## src/rtl/seq_tree_multiplier.sv

```systemverilog
// seq_tree_multiplier
//   Iterative WIDTH x WIDTH integer multiplier. Each CALC cycle retires BPC
//   multiplier bits. The BPC partial-product rows and the running accumulator
//   are reduced to a sum/carry pair by a chain of full-adder (3:2) layers.
//   A single carry-propagate add then produces the next accumulator value.
//   Operands arrive on a valid/ready handshake, and so does the product.
//   in_signed selects unsigned or two's-complement operation for each
//   transaction.
//
// Parameters
//   WIDTH     operand width (>= 2)
//   BPC       multiplier bits retired per cycle (divides WIDTH)
//
// Ports
//   clk       clock, all state on rising edge
//   rst_n     asynchronous active-low reset
//   in_valid  operand transfer request
//   in_ready  block can accept operands (combinational from out_ready in DONE)
//   in_x      multiplicand
//   in_y      multiplier
//   in_signed 1 = two's complement operands, 0 = unsigned
//   out_valid product available
//   out_ready consumer accepts product
//   out_p     2*WIDTH-bit product
//   busy      high while calculating

module fa_cell (
  input  logic a,
  input  logic b,
  input  logic cin,
  output logic sum,
  output logic cout
);
  assign sum  = a ^ b ^ cin;
  assign cout = (a & b) | (a & cin) | (b & cin);
endmodule

module seq_tree_multiplier #(
  parameter int WIDTH = 8,
  parameter int BPC   = 2
) (
  input  logic               clk,
  input  logic               rst_n,
  input  logic               in_valid,
  output logic               in_ready,
  input  logic [WIDTH-1:0]   in_x,
  input  logic [WIDTH-1:0]   in_y,
  input  logic               in_signed,
  output logic               out_valid,
  input  logic               out_ready,
  output logic [2*WIDTH-1:0] out_p,
  output logic               busy
);

  localparam int PW = 2 * WIDTH;
  localparam int N  = WIDTH / BPC;
  localparam int CW = (N > 1) ? $clog2(N) : 1;
  localparam logic [CW-1:0] LAST = CW'(N - 1);

  typedef enum logic [1:0] {IDLE, CALC, DONE} state_t;

  state_t          state_reg;
  logic [PW-1:0]   acc_reg;
  logic [PW-1:0]   x_sh_reg;    // extended multiplicand, pre-shifted to the current row group
  logic [WIDTH-1:0] y_sh_reg;   // multiplier, low BPC bits are the current row group
  logic            signed_reg;
  logic [CW-1:0]   cnt_reg;
  logic [PW-1:0]   out_p_reg;

  logic            last_iter;
  logic            neg_cycle;
  logic            inject;
  logic [PW-1:0]   acc_next;

  logic [BPC-1:0][PW-1:0] pp;
  logic [BPC-1:0][PW-1:0] sum_l;
  logic [BPC-1:0][PW-1:0] car_l;

  assign last_iter = (cnt_reg == LAST);
  // The multiplier MSB has negative weight in signed mode. It is always the
  // top row of the final group.
  assign neg_cycle = signed_reg && last_iter;
  // Negating a row means inverting it and adding 1. The +1 enters at the final add.
  assign inject    = neg_cycle && y_sh_reg[BPC-1];

  genvar gi, gb;
  generate
    for (gi = 0; gi < BPC; gi++) begin : g_pp
      logic [PW-1:0] sh_w;
      assign sh_w = x_sh_reg << gi;
      if (gi == BPC - 1) begin : g_top
        assign pp[gi] = !y_sh_reg[gi] ? '0 : (neg_cycle ? ~sh_w : sh_w);
      end else begin : g_pos
        assign pp[gi] = y_sh_reg[gi] ? sh_w : '0;
      end
    end

    // Linear 3:2 chain. Layer 0 is the accumulator plus row 0. Each further
    // layer folds in one more row. Carries out of the MSB are dropped because
    // the arithmetic is modulo 2^PW.
    assign sum_l[0] = acc_reg;
    assign car_l[0] = pp[0];
    for (gi = 1; gi < BPC; gi++) begin : g_csa
      logic [PW-2:0] co_w;
      for (gb = 0; gb < PW - 1; gb++) begin : g_bit
        fa_cell u_fa (
          .a   (sum_l[gi-1][gb]),
          .b   (car_l[gi-1][gb]),
          .cin (pp[gi][gb]),
          .sum (sum_l[gi][gb]),
          .cout(co_w[gb])
        );
      end
      assign sum_l[gi][PW-1] = sum_l[gi-1][PW-1] ^ car_l[gi-1][PW-1] ^ pp[gi][PW-1];
      assign car_l[gi] = {co_w, 1'b0};
    end
  endgenerate

  assign acc_next = sum_l[BPC-1] + car_l[BPC-1] + {{(PW-1){1'b0}}, inject};

  always_ff @(posedge clk or negedge rst_n) begin
    if (!rst_n) begin
      state_reg  <= IDLE;
      acc_reg    <= '0;
      x_sh_reg   <= '0;
      y_sh_reg   <= '0;
      signed_reg <= 1'b0;
      cnt_reg    <= '0;
      out_p_reg  <= '0;
    end else begin
      case (state_reg)
        IDLE: begin
          if (in_valid) begin
            state_reg  <= CALC;
            acc_reg    <= '0;
            cnt_reg    <= '0;
            x_sh_reg   <= {{WIDTH{in_signed & in_x[WIDTH-1]}}, in_x};
            y_sh_reg   <= in_y;
            signed_reg <= in_signed;
          end
        end
        CALC: begin
          acc_reg  <= acc_next;
          x_sh_reg <= x_sh_reg << BPC;
          y_sh_reg <= y_sh_reg >> BPC;
          cnt_reg  <= cnt_reg + CW'(1);
          if (last_iter) begin
            out_p_reg <= acc_next;
            state_reg <= DONE;
          end
        end
        DONE: begin
          if (out_ready) begin
            if (in_valid) begin
              // Back-to-back: accept the next operands in the same edge as the output transfer
              state_reg  <= CALC;
              acc_reg    <= '0;
              cnt_reg    <= '0;
              x_sh_reg   <= {{WIDTH{in_signed & in_x[WIDTH-1]}}, in_x};
              y_sh_reg   <= in_y;
              signed_reg <= in_signed;
            end else begin
              state_reg <= IDLE;
            end
          end
        end
        default: state_reg <= IDLE;
      endcase
    end
  end

  always_comb begin
    in_ready = 1'b0;
    case (state_reg)
      IDLE:    in_ready = 1'b1;
      DONE:    in_ready = out_ready;
      default: in_ready = 1'b0;
    endcase
  end

  assign out_valid = (state_reg == DONE);
  assign busy      = (state_reg == CALC);
  assign out_p     = out_p_reg;

endmodule

```

## config.mk

```make
export PLATFORM = ihp-sg13g2
export DESIGN_NAME = seq_tree_multiplier
export DESIGN_NICKNAME = d
export VERILOG_FILES = /design/src/rtl/seq_tree_multiplier.sv
export SDC_FILE = /design/constraint.sdc
export NUM_CORES = 1
export LEC_CHECK = 0
export BUFFER_PORTS_ARGS = -buffer_cell sg13g2_buf_2
export CAP_MARGIN = 30
export CORE_MARGIN = 22
export CORE_UTILIZATION = 55
export CTS_CLUSTER_SIZE = 7
export DETAILED_ROUTE_END_ITERATION = 10
export GPL_TIMING_DRIVEN = 0
export HOLD_SLACK_MARGIN = 0.06
export PLACE_DENSITY_LB_ADDON = 0.1
export SKIP_LAST_GASP = 1
export SLEW_MARGIN = 20
export SYNTH_ARGS = -nofsm -noshare
export SYNTH_HDL_FRONTEND = slang
export SYNTH_HIERARCHICAL = 1
export SYNTH_SLANG_ARGS = --single-unit
```

## constraint.sdc

```tcl
create_clock -name clk -period 4.6 [get_ports clk]
set_input_delay 0.46 -clock clk [delete_from_list [all_inputs] [get_ports clk]]
set_output_delay 0.46 -clock clk [all_outputs]
set_load 0.005 [all_outputs]
```

**Word-level counts from Yosys, hierarchy flattened**

Index checks and enable logic that the tools add are counted.
W data, S select, Z words.

- Output and inout bits: 19
- Register bits: 61
- Word-level logic and storage cells: 158

- Bitwise operators: 109
- Equal/unequal tests: 6
- $add $sub $neg: 3
- Multiplexer cells: 24
- Reductions and logical operators: 9

Operator list:

| kind | number |
|---|---|
| $mux W16 | 7 |
| $pmux W16 S3 | 2 |
| $and A1 B1 Y1 | 46 |
| $xor A1 B1 Y1 | 32 |
| $or A1 B1 Y1 | 30 |
| $pmux W8 S3 | 1 |
| $add A16 B1 Y16 | 1 |
| $add A16 B16 Y16 | 1 |
| $mux W8 | 2 |
| $not A16 Y16 | 1 |
| $pmux W2 S3 | 2 |
| $mux W2 | 5 |
| $reduce_and A2 Y1 | 3 |
| $eq A2 B2 Y1 const B | 2 |
| $ne A2 B1 Y1 const B | 2 |
| $pmux W1 S2 | 2 |
| $mux W1 | 3 |
| $reduce_and A3 Y1 | 1 |
| $reduce_bool A3 Y1 | 1 |
| $add A2 B1 Y2 const B | 1 |
| $eq A2 B1 Y1 const B | 1 |
| $logic_and A1 B1 Y1 | 2 |
| $logic_not A2 Y1 | 1 |
| $ne A2 B2 Y1 const B | 1 |
| $reduce_bool A2 Y1 | 1 |

**Longest topological paths before layout**

Gate-level depths: netlist of run 1.

- Depth in word-level cells: 10
- Gate-level depth with buffers: 18
- Gate-level depth less buffers: 14

**By module**

Netlist of run 1, hierarchy kept.

By module, submodules not included:

| module | cells each | area an instance (um^2) | instances |
|---|---|---|---|
| seq_tree_multiplier | 430 | 6589.5 | 1 |
| fa_cell | 5 | 52.6 | 15 |

**Least setup slack after synthesis of run 1**

OpenSTA, ideal clock, no wires.

- Path kind: register to register
- Start point: reg cnt_reg[0]
- End point: reg acc_reg[14]
- Slack: 2.183 ns
- Arrival: 2.296 ns
- Required time: 4.480 ns
- Stages on the path, launching flop included: 19
- Clock period less this slack: 2.417 ns
- Path through: dfrbpq_1 > nand3_1 > buf_4 > buf_1 > xor2_1 > nor2_1 > xnor2_1 > xnor2_1 > buf_8 > o21ai_1 > or2_1 > a221oi_1 > a221oi_1 > o21ai_1 > a21o_1 > a221oi_1 > buf_4 > or4_1 > nand3_1

RTL lines:

| item | RTL line | text |
|---|---|---|
| from (decl) | 67 | `logic [CW-1:0] cnt_reg;` |
| from (signal assigned) | 146 | `cnt_reg <= cnt_reg + CW'(1);` |
| to (signal assigned) | 143 | `acc_reg <= acc_next;` |
| to (decl) | 63 | `logic [PW-1:0] acc_reg;` |

==> results of run 1 <==
layer usage:
layer / up-vias / GRT usage (%) / routed length [um]
Metal1: 1905 / - / -
Metal2: 1624 / 19.31 / 7257
Metal3: 90 / 13.98 / 7145
Metal4: 0 / 0.3734 / 665
Metal5: - / 0 / 0
final timing paths:
check | start | slack (ns) | end
worst max-delay path | cnt_reg[0]$_DFFE_PN0P_ | 1.67 | acc_reg[14]$_DFFE_PN0P_
worst min-delay path | out_p[5]$_DFFE_PN0P_ | 0.28 | out_p[5]$_DFFE_PN0P_
worst max register to register | cnt_reg[0]$_DFFE_PN0P_ | 1.67 | acc_reg[14]$_DFFE_PN0P_
worst min register to register | out_p[5]$_DFFE_PN0P_ | 0.28 | out_p[5]$_DFFE_PN0P_
max in group asynchronous | rst_n | 3.55 | g_pp[0].sh_w[2]$_DFFE_PN0P_
min in group asynchronous | rst_n | 0.47 | out_p[14]$_DFFE_PN0P_
metrics by stage:
step | util [%] | setup slack, ns | std cells | hold WS (ns) | cell area (um^2)
finish | 63.61 | 1.674 | 592 | 0.2786 | 8344
global route | 63.61 | 1.428 | 592 | 0.2770 | 8344
CTS | 63.61 | 1.702 | 592 | 0.2832 | 8344
detailed placement | 60.50 | 1.718 | 572 | 0.2748 | 7936
global placement | 58.95 | 1.861 | 544 | 0.2705 | 7733
floorplan | - | 2.183 | 505 | 0.2645 | 7379
worst register-to-register path: cells and delay by family (launching register included):
| kind | cells | stage delay [ns] |
|---|---|---|
| AOI/OAI and AO/OA | 6 | 0.97 |
| DFF | 1 | 0.22 |
| and+or+nand+nor | 5 | 0.58 |
| buffers and inverters | 4 | 0.55 |
| xor gates and xnor gates | 3 | 0.50 |
kinds of logic after synthesis:
kind of cell	synth area share, %
mux	1.229
buf+inv	5.705
simple gates	23.31
flops	40.50
xor+xnor	15.34
compound gates	13.91
cell type report:
| type | count | area [um^2] | share of cell area, % |
|---|---|---|---|
| plain buffers | 31 | 323.0 | 3.870 |
| repair buffers | 67 | 557.0 | 6.675 |
| clock inverters | 3 | 16.33 | 0.1957 |
| flip-flops and latches | 61 | 2988 | 35.81 |
| inverters | 18 | 97.98 | 1.174 |
| clock buffers | 17 | 391.9 | 4.697 |
| multi-input cells | 395 | 3970 | 47.58 |
Yosys cell counts, drive strengths merged:
| library cell | number | area share (%) |
|---|---|---|
| and2 | 24 | 3.0 |
| and3 | 3 | 0.52 |
| or4 | 2 | 0.39 |
| a21oi | 26 | 3.3 |
| nand3 | 27 | 3.3 |
| xnor2 | 59 | 12 |
| dfrbpq | 61 | 40 |
| nor3 | 14 | 1.7 |
| xor2 | 19 | 3.7 |
| or2 | 5 | 0.61 |
| nand2b | 5 | 0.61 |
| inv | 18 | 1.3 |
| mux2 | 5 | 1.2 |
| a221oi | 10 | 2.0 |
| nor2 | 88 | 8.7 |
| nor2b | 4 | 0.49 |
| nand2 | 37 | 3.6 |
| buf | 31 | 4.4 |
| o21ai | 46 | 5.7 |
| a22oi | 10 | 1.5 |
| a21o | 9 | 1.5 |
| or3 | 2 | 0.34 |
==> results_dict.tcl, run 1 <==
set metrics [dict create \
    clock_path_buffers 2 \
    final_cell_mix "87 x nor2_1, 61 x dfrbpq_1, 59 x xnor2_1" \
    cts_hold_buf 0 \
    cts_root_buf "buf_4" \
    cp_common_cell "a221oi_1" \
    synthCells 505 \
    drt_iter0_drc 214 \
    critPathBufInv 4 \
    route.antenna.remaining_nets 0 \
    diodes 0 \
    crit_cells 18 \
    cts-buffers-inserted 17 \
    final.setup_skew_ns 0.004554 \
    avgSynthCellArea_um2 14.61 \
    max_freq_mhz 341.8 \
    die_w_um 159.8 \
    initial_core_util_pct 56.25 \
    crit_chain "nand3_1 > buf_4 > buf_1 > buf_1 > xor2_1 > nor2_1 > xnor2_1 > xnor2_1 > o21ai_1 > or2_1 > a221oi_1 > a221oi_1 > o21ai_1 > a21o_1 > a221oi_1 > buf_4 > or4_1 > nand3_1" \
    violations "max-fanout violations" \
    gr-total-overflow 0 \
    final-hold-violation-count 0 \
    slowest_stage "a221oi_1" \
    syn_area_um2 7379 \
    num_rows 30 \
    vias 3619 \
    gp_congestion 0.5039 \
    drc 0 \
    final_common_cell "nor2_1" \
    slew_headroom_pct 87.59 \
    first_pass_iters 4 \
    drive_gt1_share_pct 11.32 \
    max_cap_viol_count 0 \
    die_area_um2 25550 \
    hpwl_mm 11.72 \
    cts-resized-gates 0 \
    setup_viol 0 \
    port_buffers 39 \
    tapCellCount 0 \
    clock_latency_ns 0.33 \
    worst_pin_slew_ns 0.3112 \
    grt_pass1_vias 3751 \
    worst-path-max-fanout 8 \
    yosys_warnings 18 \
    worstSetupPathType "flop to flop" \
    run_status "finished, violations left" \
    pin_count 40 \
    grt_max_degree 17 \
    routed_via_density 6.113 \
    area_delta_synth_final_pct 13.08 \
    crit_arrival_ns 3.14 \
    path_clk_slew_ns 0.03 \
    grt_setup_unrepaired "false" \
    post-route-min-period_ns 2.926 \
    grt_pass1_wl_mm 23.64 \
    syn_nets 526 \
    routed_wl_mm 15.07 \
    grt_use_total_pct 8.259 \
    worstPathRequired_ns 4.82 \
    period_share_pct 63.61 \
    tns_ns 0 \
    antenna_found_initial 0 \
    synth-seq-cells 61 \
    cts_tree "built" \
    drv_fanout 1 \
    min_path_type "flop to flop" \
    final_nets 612 \
    yosysUniqueCellTypes 28 \
    die_height_um 159.8 \
    htree_levels 4 \
    critPathCaptureType "flop" \
    cts_num_sinks 61 \
    core_area_um2 13120 \
    postCtsSetupBuffers 0 \
    drv_slew 0 \
    detail_route.wl_per_cell_um 25.45 \
    ys_seq_area_share_pct 40.50 \
    setup.worst_path.start_class "flop" \
    fillerInstances 703 \
    whs_path_depth 2 \
    rr_worst_depth 18 \
    crit_family "compound AO/OA/AOI/OAI gates" \
    slowest_delay_ns 0.28 \
]
Power of run 1 is left out: the tool's default activity adds up to more than one toggle a clock period on the data nets, which glitch-free logic cannot reach.
==> run 2: changes to the inputs <==
- CORE_UTILIZATION: 55 -> 54
- clock period: 4.6 -> 2.35 ns (I/O delays scaled with it)
==> run 2 against run 1 <==
Effect of this change: the flow finishes with violations (max-fanout violations, negative setup slack); via count grew 8.0%; sequential share of layout area shrank 1.9 points; utilization grew 3.2 points; flip-flop and latch count is the same; register-to-register slack lost 1.8 ns; die area grew 1.3%; wire length grew 5.4%.
==> results_dict.tcl, run 2 (synthesis results as in run 1) <==
set metrics [dict create \
    clock_latency_ns 0.33 \
    first_pass_iters 4 \
    slew_headroom_pct 87.21 \
    pin_count 40 \
    slowest_delay_ns 0.24 \
    final_cell_mix "88 x buf_1, 75 x nor2_1, 59 x xnor2_1" \
    die_height_um 160.9 \
    period_share_pct 106.8 \
    crit_family "compound AO/OA/AOI/OAI gates" \
    tapCellCount 0 \
    final-hold-violation-count 0 \
    die_area_um2 25890 \
    worstSetupPathType "flop to flop" \
    detail_route.wl_per_cell_um 24.89 \
    crit_arrival_ns 2.71 \
    routed_wl_mm 15.88 \
    grt_setup_unrepaired "true" \
    run_status "finished, violations left" \
    port_buffers 39 \
    setup_viol 6 \
    antenna_found_initial 0 \
    drt_iter0_drc 285 \
    setup_ws_ns -0.1590 \
    drc 0 \
    cts_num_sinks 61 \
    core_area_um2 13230 \
    max_freq_mhz 398.6 \
    worst_pin_slew_ns 0.3208 \
    htree_levels 4 \
    violations "max-fanout violations, negative setup slack" \
    cts_tree "built" \
    drv_fanout 1 \
    path_clk_slew_ns 0.03 \
    critPathCaptureType "flop" \
    gp_congestion 0.5151 \
    setup.worst_path.start_class "flop" \
    regArea_um2 2994 \
    diodes 0 \
    route.antenna.remaining_nets 0 \
    worstPathRequired_ns 2.55 \
    tns_ns -0.7780 \
    die_w_um 160.9 \
    initial_core_util_pct 55.79 \
    min_path_type "input pin to flop" \
    drive_gt1_share_pct 14.26 \
    hpwl_mm 11.85 \
    grt_max_degree 17 \
    final.setup_skew_ns 0.003877 \
    clock_path_buffers 2 \
    slowest_stage "dfrbpq_2" \
    gr-total-overflow 0 \
    cts_root_buf "buf_4" \
    max_cap_viol_count 0 \
    area_delta_synth_final_pct 19.70 \
    multi_input_area_um2 4021 \
    grt_pass1_vias 3930 \
    post-route-min-period_ns 2.509 \
    grt_pass1_wl_mm 25.41 \
    cts-buffers-inserted 17 \
    critPathBufInv 5 \
    cp_common_cell "a221oi_1" \
    worst-path-max-fanout 8 \
    final_nets 658 \
    final_util_pct 66.78 \
    vias 3908 \
    num_rows 30 \
    drv_slew 0 \
    grt_use_total_pct 8.658 \
    final_common_cell "buf_1" \
    fillerInstances 658 \
    crit_chain "buf_1 > buf_1 > and2_1 > xnor2_1 > xnor2_1 > buf_8 > o21ai_1 > a21o_1 > a221oi_1 > buf_2 > a221oi_1 > o21ai_1 > a21o_1 > a221oi_1 > buf_4 > or3_1 > nand3_1" \
    routed_via_density 6.125 \
]
==> run 2: changes by cell type in the layout (fill, tap and decap cells not counted), moves of 2 or more <==
cell,before,now
nor2_2,1,13
dfrbpq_1,61,58
buf_1,51,88
dlygate4sd3_1,0,2
buf_2,40,44
buf_8,21,23
dfrbpq_2,0,3
nor2_1,87,75
==> run 2: area by class of cell <==
cell class	instances	share of cell area, %
buffer	30	3.759
clock buffer	17	4.437
clock inverter	3	0.1849
inverter	18	1.130
multi-input combinational	395	45.52
sequential	61	33.89
timing repair buffer	114	11.07
==> run 2: final timing paths <==
kind / from / endpoint / slack (ns) / cells past startpoint
setup / recovery: y_sh_reg[0]$_DFFE_PN0P_ / acc_reg[15]$_DFFE_PN0P_ / -0.16 / 17
max in group asynchronous: rst_n / g_pp[0].sh_w[5]$_DFFE_PN0P_ / 1.52 / 4
hold reg to reg: out_p[9]$_DFFE_PN0P_ / out_p[9]$_DFFE_PN0P_ / 0.28 / 2
hold / removal: in_y[6] / y_sh_reg[6]$_DFFE_PN0P_ / 0.09 / 3
setup reg to reg: y_sh_reg[0]$_DFFE_PN0P_ / acc_reg[15]$_DFFE_PN0P_ / -0.16 / 17
min in group asynchronous: rst_n / out_p[14]$_DFFE_PN0P_ / 0.27 / 2
==> run 2: worst register-to-register path: cells and delay by family, from the launching register on <==
family	cells	stage delay, ns
xor gates and xnor gates	2	0.21
DFF	1	0.24
AOI/OAI and AO/OA	7	0.95
and+or+nand+nor	3	0.33
buffers and inverters	5	0.66
==> run 2: what timing repair did <==
action	CTS	global route
setup endpoints to repair	18	16
resized for setup	21	6
hold buffers	0	2
pin swaps	37	33
endpoints found under the hold margin	0	2
setup buffers	27	21
==> run 2: layer usage <==
layer | up-vias | wire, um | global-route usage, %
Metal1 | 2004 | - | -
Metal3 | 116 | 7200 | 13.93
Metal5 | - | 13 | 0
Metal4 | 2 | 668 | 0.4589
Metal2 | 1786 | 7999 | 21.13
==> run 2: per-stage QoR <==
step | hold slack, ns | std cells | instance area (um^2) | setup slack (ns)
2_1_floorplan | 0.2645 | 505 | 7381 | 0.001477
3_3_place_gp | 0.2712 | 544 | 7735 | -0.2844
3_5_place_dp | 0.2759 | 573 | 7945 | -0.4417
4_1_cts | 0.06124 | 617 | 8637 | -0.1027
5_1_grt | 0.06607 | 638 | 8833 | -0.3566
6_report | 0.08676 | 638 | 8833 | -0.1590
Power of run 2 is left out for the same reason.
==> run 3: changes to the inputs <==
- CORE_UTILIZATION: 54 -> 55
- clock period: 2.35 -> 2.7 ns (I/O delays scaled with it)
==> run 3 against run 2 <==
Effect of this change: setup slack improved by 0.29 ns; the flow finishes with violations (max-fanout violations); utilization fell by 1.4 points; non-clock buffer count fell by 28; wire length fell by 3.3%; maximum frequency down 2.3%; critical path depth is 2 higher; first-iteration DRC count fell by 26%; highest routed layer is now Metal4.
==> results_dict.tcl, run 3 (synthesis results as in run 1) <==
set metrics [dict create \
    antenna_found_initial 0 \
    placed_area_um2 7936 \
    r2r_slack_ns 0.13 \
    initial_core_util_pct 56.25 \
    gp_congestion 0.5039 \
    grt_use_total_pct 8.270 \
    drv_fanout 1 \
    cts-buffers-inserted 17 \
    path_clk_slew_ns 0.03 \
    critPathCaptureType "flop" \
    final_nets 630 \
    final_cell_mix "83 x nor2_1, 64 x buf_1, 59 x xnor2_1" \
    area_delta_synth_final_pct 16.28 \
    gr-total-overflow 0 \
    grt_max_degree 17 \
    slowest_delay_ns 0.21 \
    drive_gt1_share_pct 13.44 \
    cts_num_sinks 61 \
    drt_iter0_drc 212 \
    drv_slew 0 \
    worstPathRequired_ns 2.91 \
    detail_route.wl_per_cell_um 25.18 \
    worst-path-max-fanout 8 \
    critPathBufInv 5 \
    pin_count 40 \
    post-route-min-period_ns 2.568 \
    wl_metal3_mm 7.180 \
    route.antenna.remaining_nets 0 \
    cts_hold_buf 0 \
    tapCellCount 0 \
    core_area_um2 13120 \
    setup_viol 0 \
    drc 0 \
    final.setup_skew_ns 0.005293 \
    wl_metal4_um 673 \
    dr.max_layer_used "Metal4" \
    crit_chain "nand3_1 > buf_4 > buf_16 > xor2_1 > nor2_1 > xnor2_1 > xnor2_1 > buf_8 > o21ai_1 > a21o_1 > a221oi_1 > buf_2 > a221oi_1 > o21ai_1 > a21o_2 > a221oi_1 > buf_4 > or4_1 > nand3_1" \
    die_w_um 159.8 \
    max_freq_mhz 389.5 \
    stdcell_area_um2 8580 \
    clock_latency_ns 0.34 \
    cp_common_cell "a221oi_1" \
    port_buffers 39 \
    diodes 0 \
    crit_cells 19 \
    grt_pass1_wl_mm 23.70 \
    slowest_stage "a221oi_1" \
    grt_pass1_vias 3772 \
    crit_arrival_ns 2.78 \
    fillerInstances 684 \
    metal2Wirelength_mm 7.507 \
    first_pass_iters 4 \
    die_height_um 159.8 \
    hpwl_mm 11.72 \
    htree_levels 4 \
    crit_family "compound AO/OA/AOI/OAI gates" \
    min_path_type "input pin to flop" \
    vias 3682 \
    routed_wl_mm 15.36 \
    cts_tree "built" \
    final-hold-violation-count 0 \
    worst_pin_slew_ns 0.3081 \
    routed_via_density 6.036 \
    whs_path_depth 3 \
    worstSetupPathType "flop to flop" \
    clock_path_buffers 2 \
    num_rows 30 \
    setup.worst_path.start_class "flop" \
    period_share_pct 95.10 \
    max_cap_viol_count 0 \
    final_common_cell "nor2_1" \
    die_area_um2 25550 \
    violations "max-fanout violations" \
    cts_root_buf "buf_4" \
    grt_setup_unrepaired "true" \
    run_status "finished, violations left" \
    rr_worst_depth 19 \
    slew_headroom_pct 87.71 \
]
[run 3: cell types whose count changed in the layout (fill, tap and decap cells not counted), sizes merged]
cell,previous run,this run
dlygate4sd3,2,0
buf,159,133
[run 3: repair_timing]
| item | 4_1_cts | 5_1_grt |
|---|---|---|
| pin swaps | 5 | 19 |
| setup buffers | 5 | 14 |
| endpoints found under the setup margin | 6 | 10 |
| gates resized for setup | 5 | 16 |
[run 3: stage by stage]
stage / worst slack, ns / hold slack (ns) / utilization [%] / setup TNS, ns / cells
2_1_floorplan: 0.2833 / 0.2645 / - / 0 / 505
3_3_place_gp: -0.03888 / 0.2705 / 58.95 / -0.07498 / 544
3_5_place_dp: -0.1821 / 0.2748 / 60.50 / -0.7442 / 572
4_1_cts: 0.006574 / 0.1007 / 64.02 / 0 / 597
5_1_grt: -0.03616 / 0.09231 / 65.41 / -0.1230 / 610
6_report: 0.1324 / 0.1111 / 65.41 / 0 / 610
[run 3: layer usage]
| metal | GRT usage (%) | vias up |
|---|---|---|
| Metal1 | - | 1939 |
| Metal2 | 19.35 | 1651 |
| Metal3 | 13.96 | 92 |
| Metal4 | 0.4267 | 0 |
| Metal5 | 0 | - |
[run 3: worst register-to-register path: cells and delay by family, from the launching register on]
family / cells / stage delay, ns
XOR/XNOR: 3 / 0.34
flip-flops: 1 / 0.19
AND/OR/NAND/NOR: 4 / 0.38
AO/OA/AOI/OAI: 7 / 0.96
buffers and inverters: 5 / 0.57
[run 3: area by class of cell]
class | instances | area [um^2] | share of cell area [%]
Clock inverter | 3 | 16.33 | 0.1903
Sequential cell | 61 | 2994 | 34.89
Multi-Input combinational cell | 395 | 3993 | 46.54
Inverter | 18 | 99.79 | 1.163
Clock buffer | 17 | 391.9 | 4.568
Buffer | 30 | 332.0 | 3.870
Timing Repair Buffer | 86 | 753.0 | 8.776
[run 3: path summary, 6_finish.rpt]
kind	from	to
setup / recovery	cnt_reg[0]$_DFFE_PN0P_	acc_reg[14]$_DFFE_PN0P_
max in group asynchronous	rst_n	g_pp[0].sh_w[12]$_DFFE_PN0P_
hold / removal	in_x[0]	g_pp[0].sh_w[0]$_DFFE_PN0P_
min in group asynchronous	rst_n	out_p[14]$_DFFE_PN0P_
hold reg to reg	out_p[5]$_DFFE_PN0P_	out_p[5]$_DFFE_PN0P_
setup reg to reg	cnt_reg[0]$_DFFE_PN0P_	acc_reg[14]$_DFFE_PN0P_
Power of run 3 is left out for the same reason.
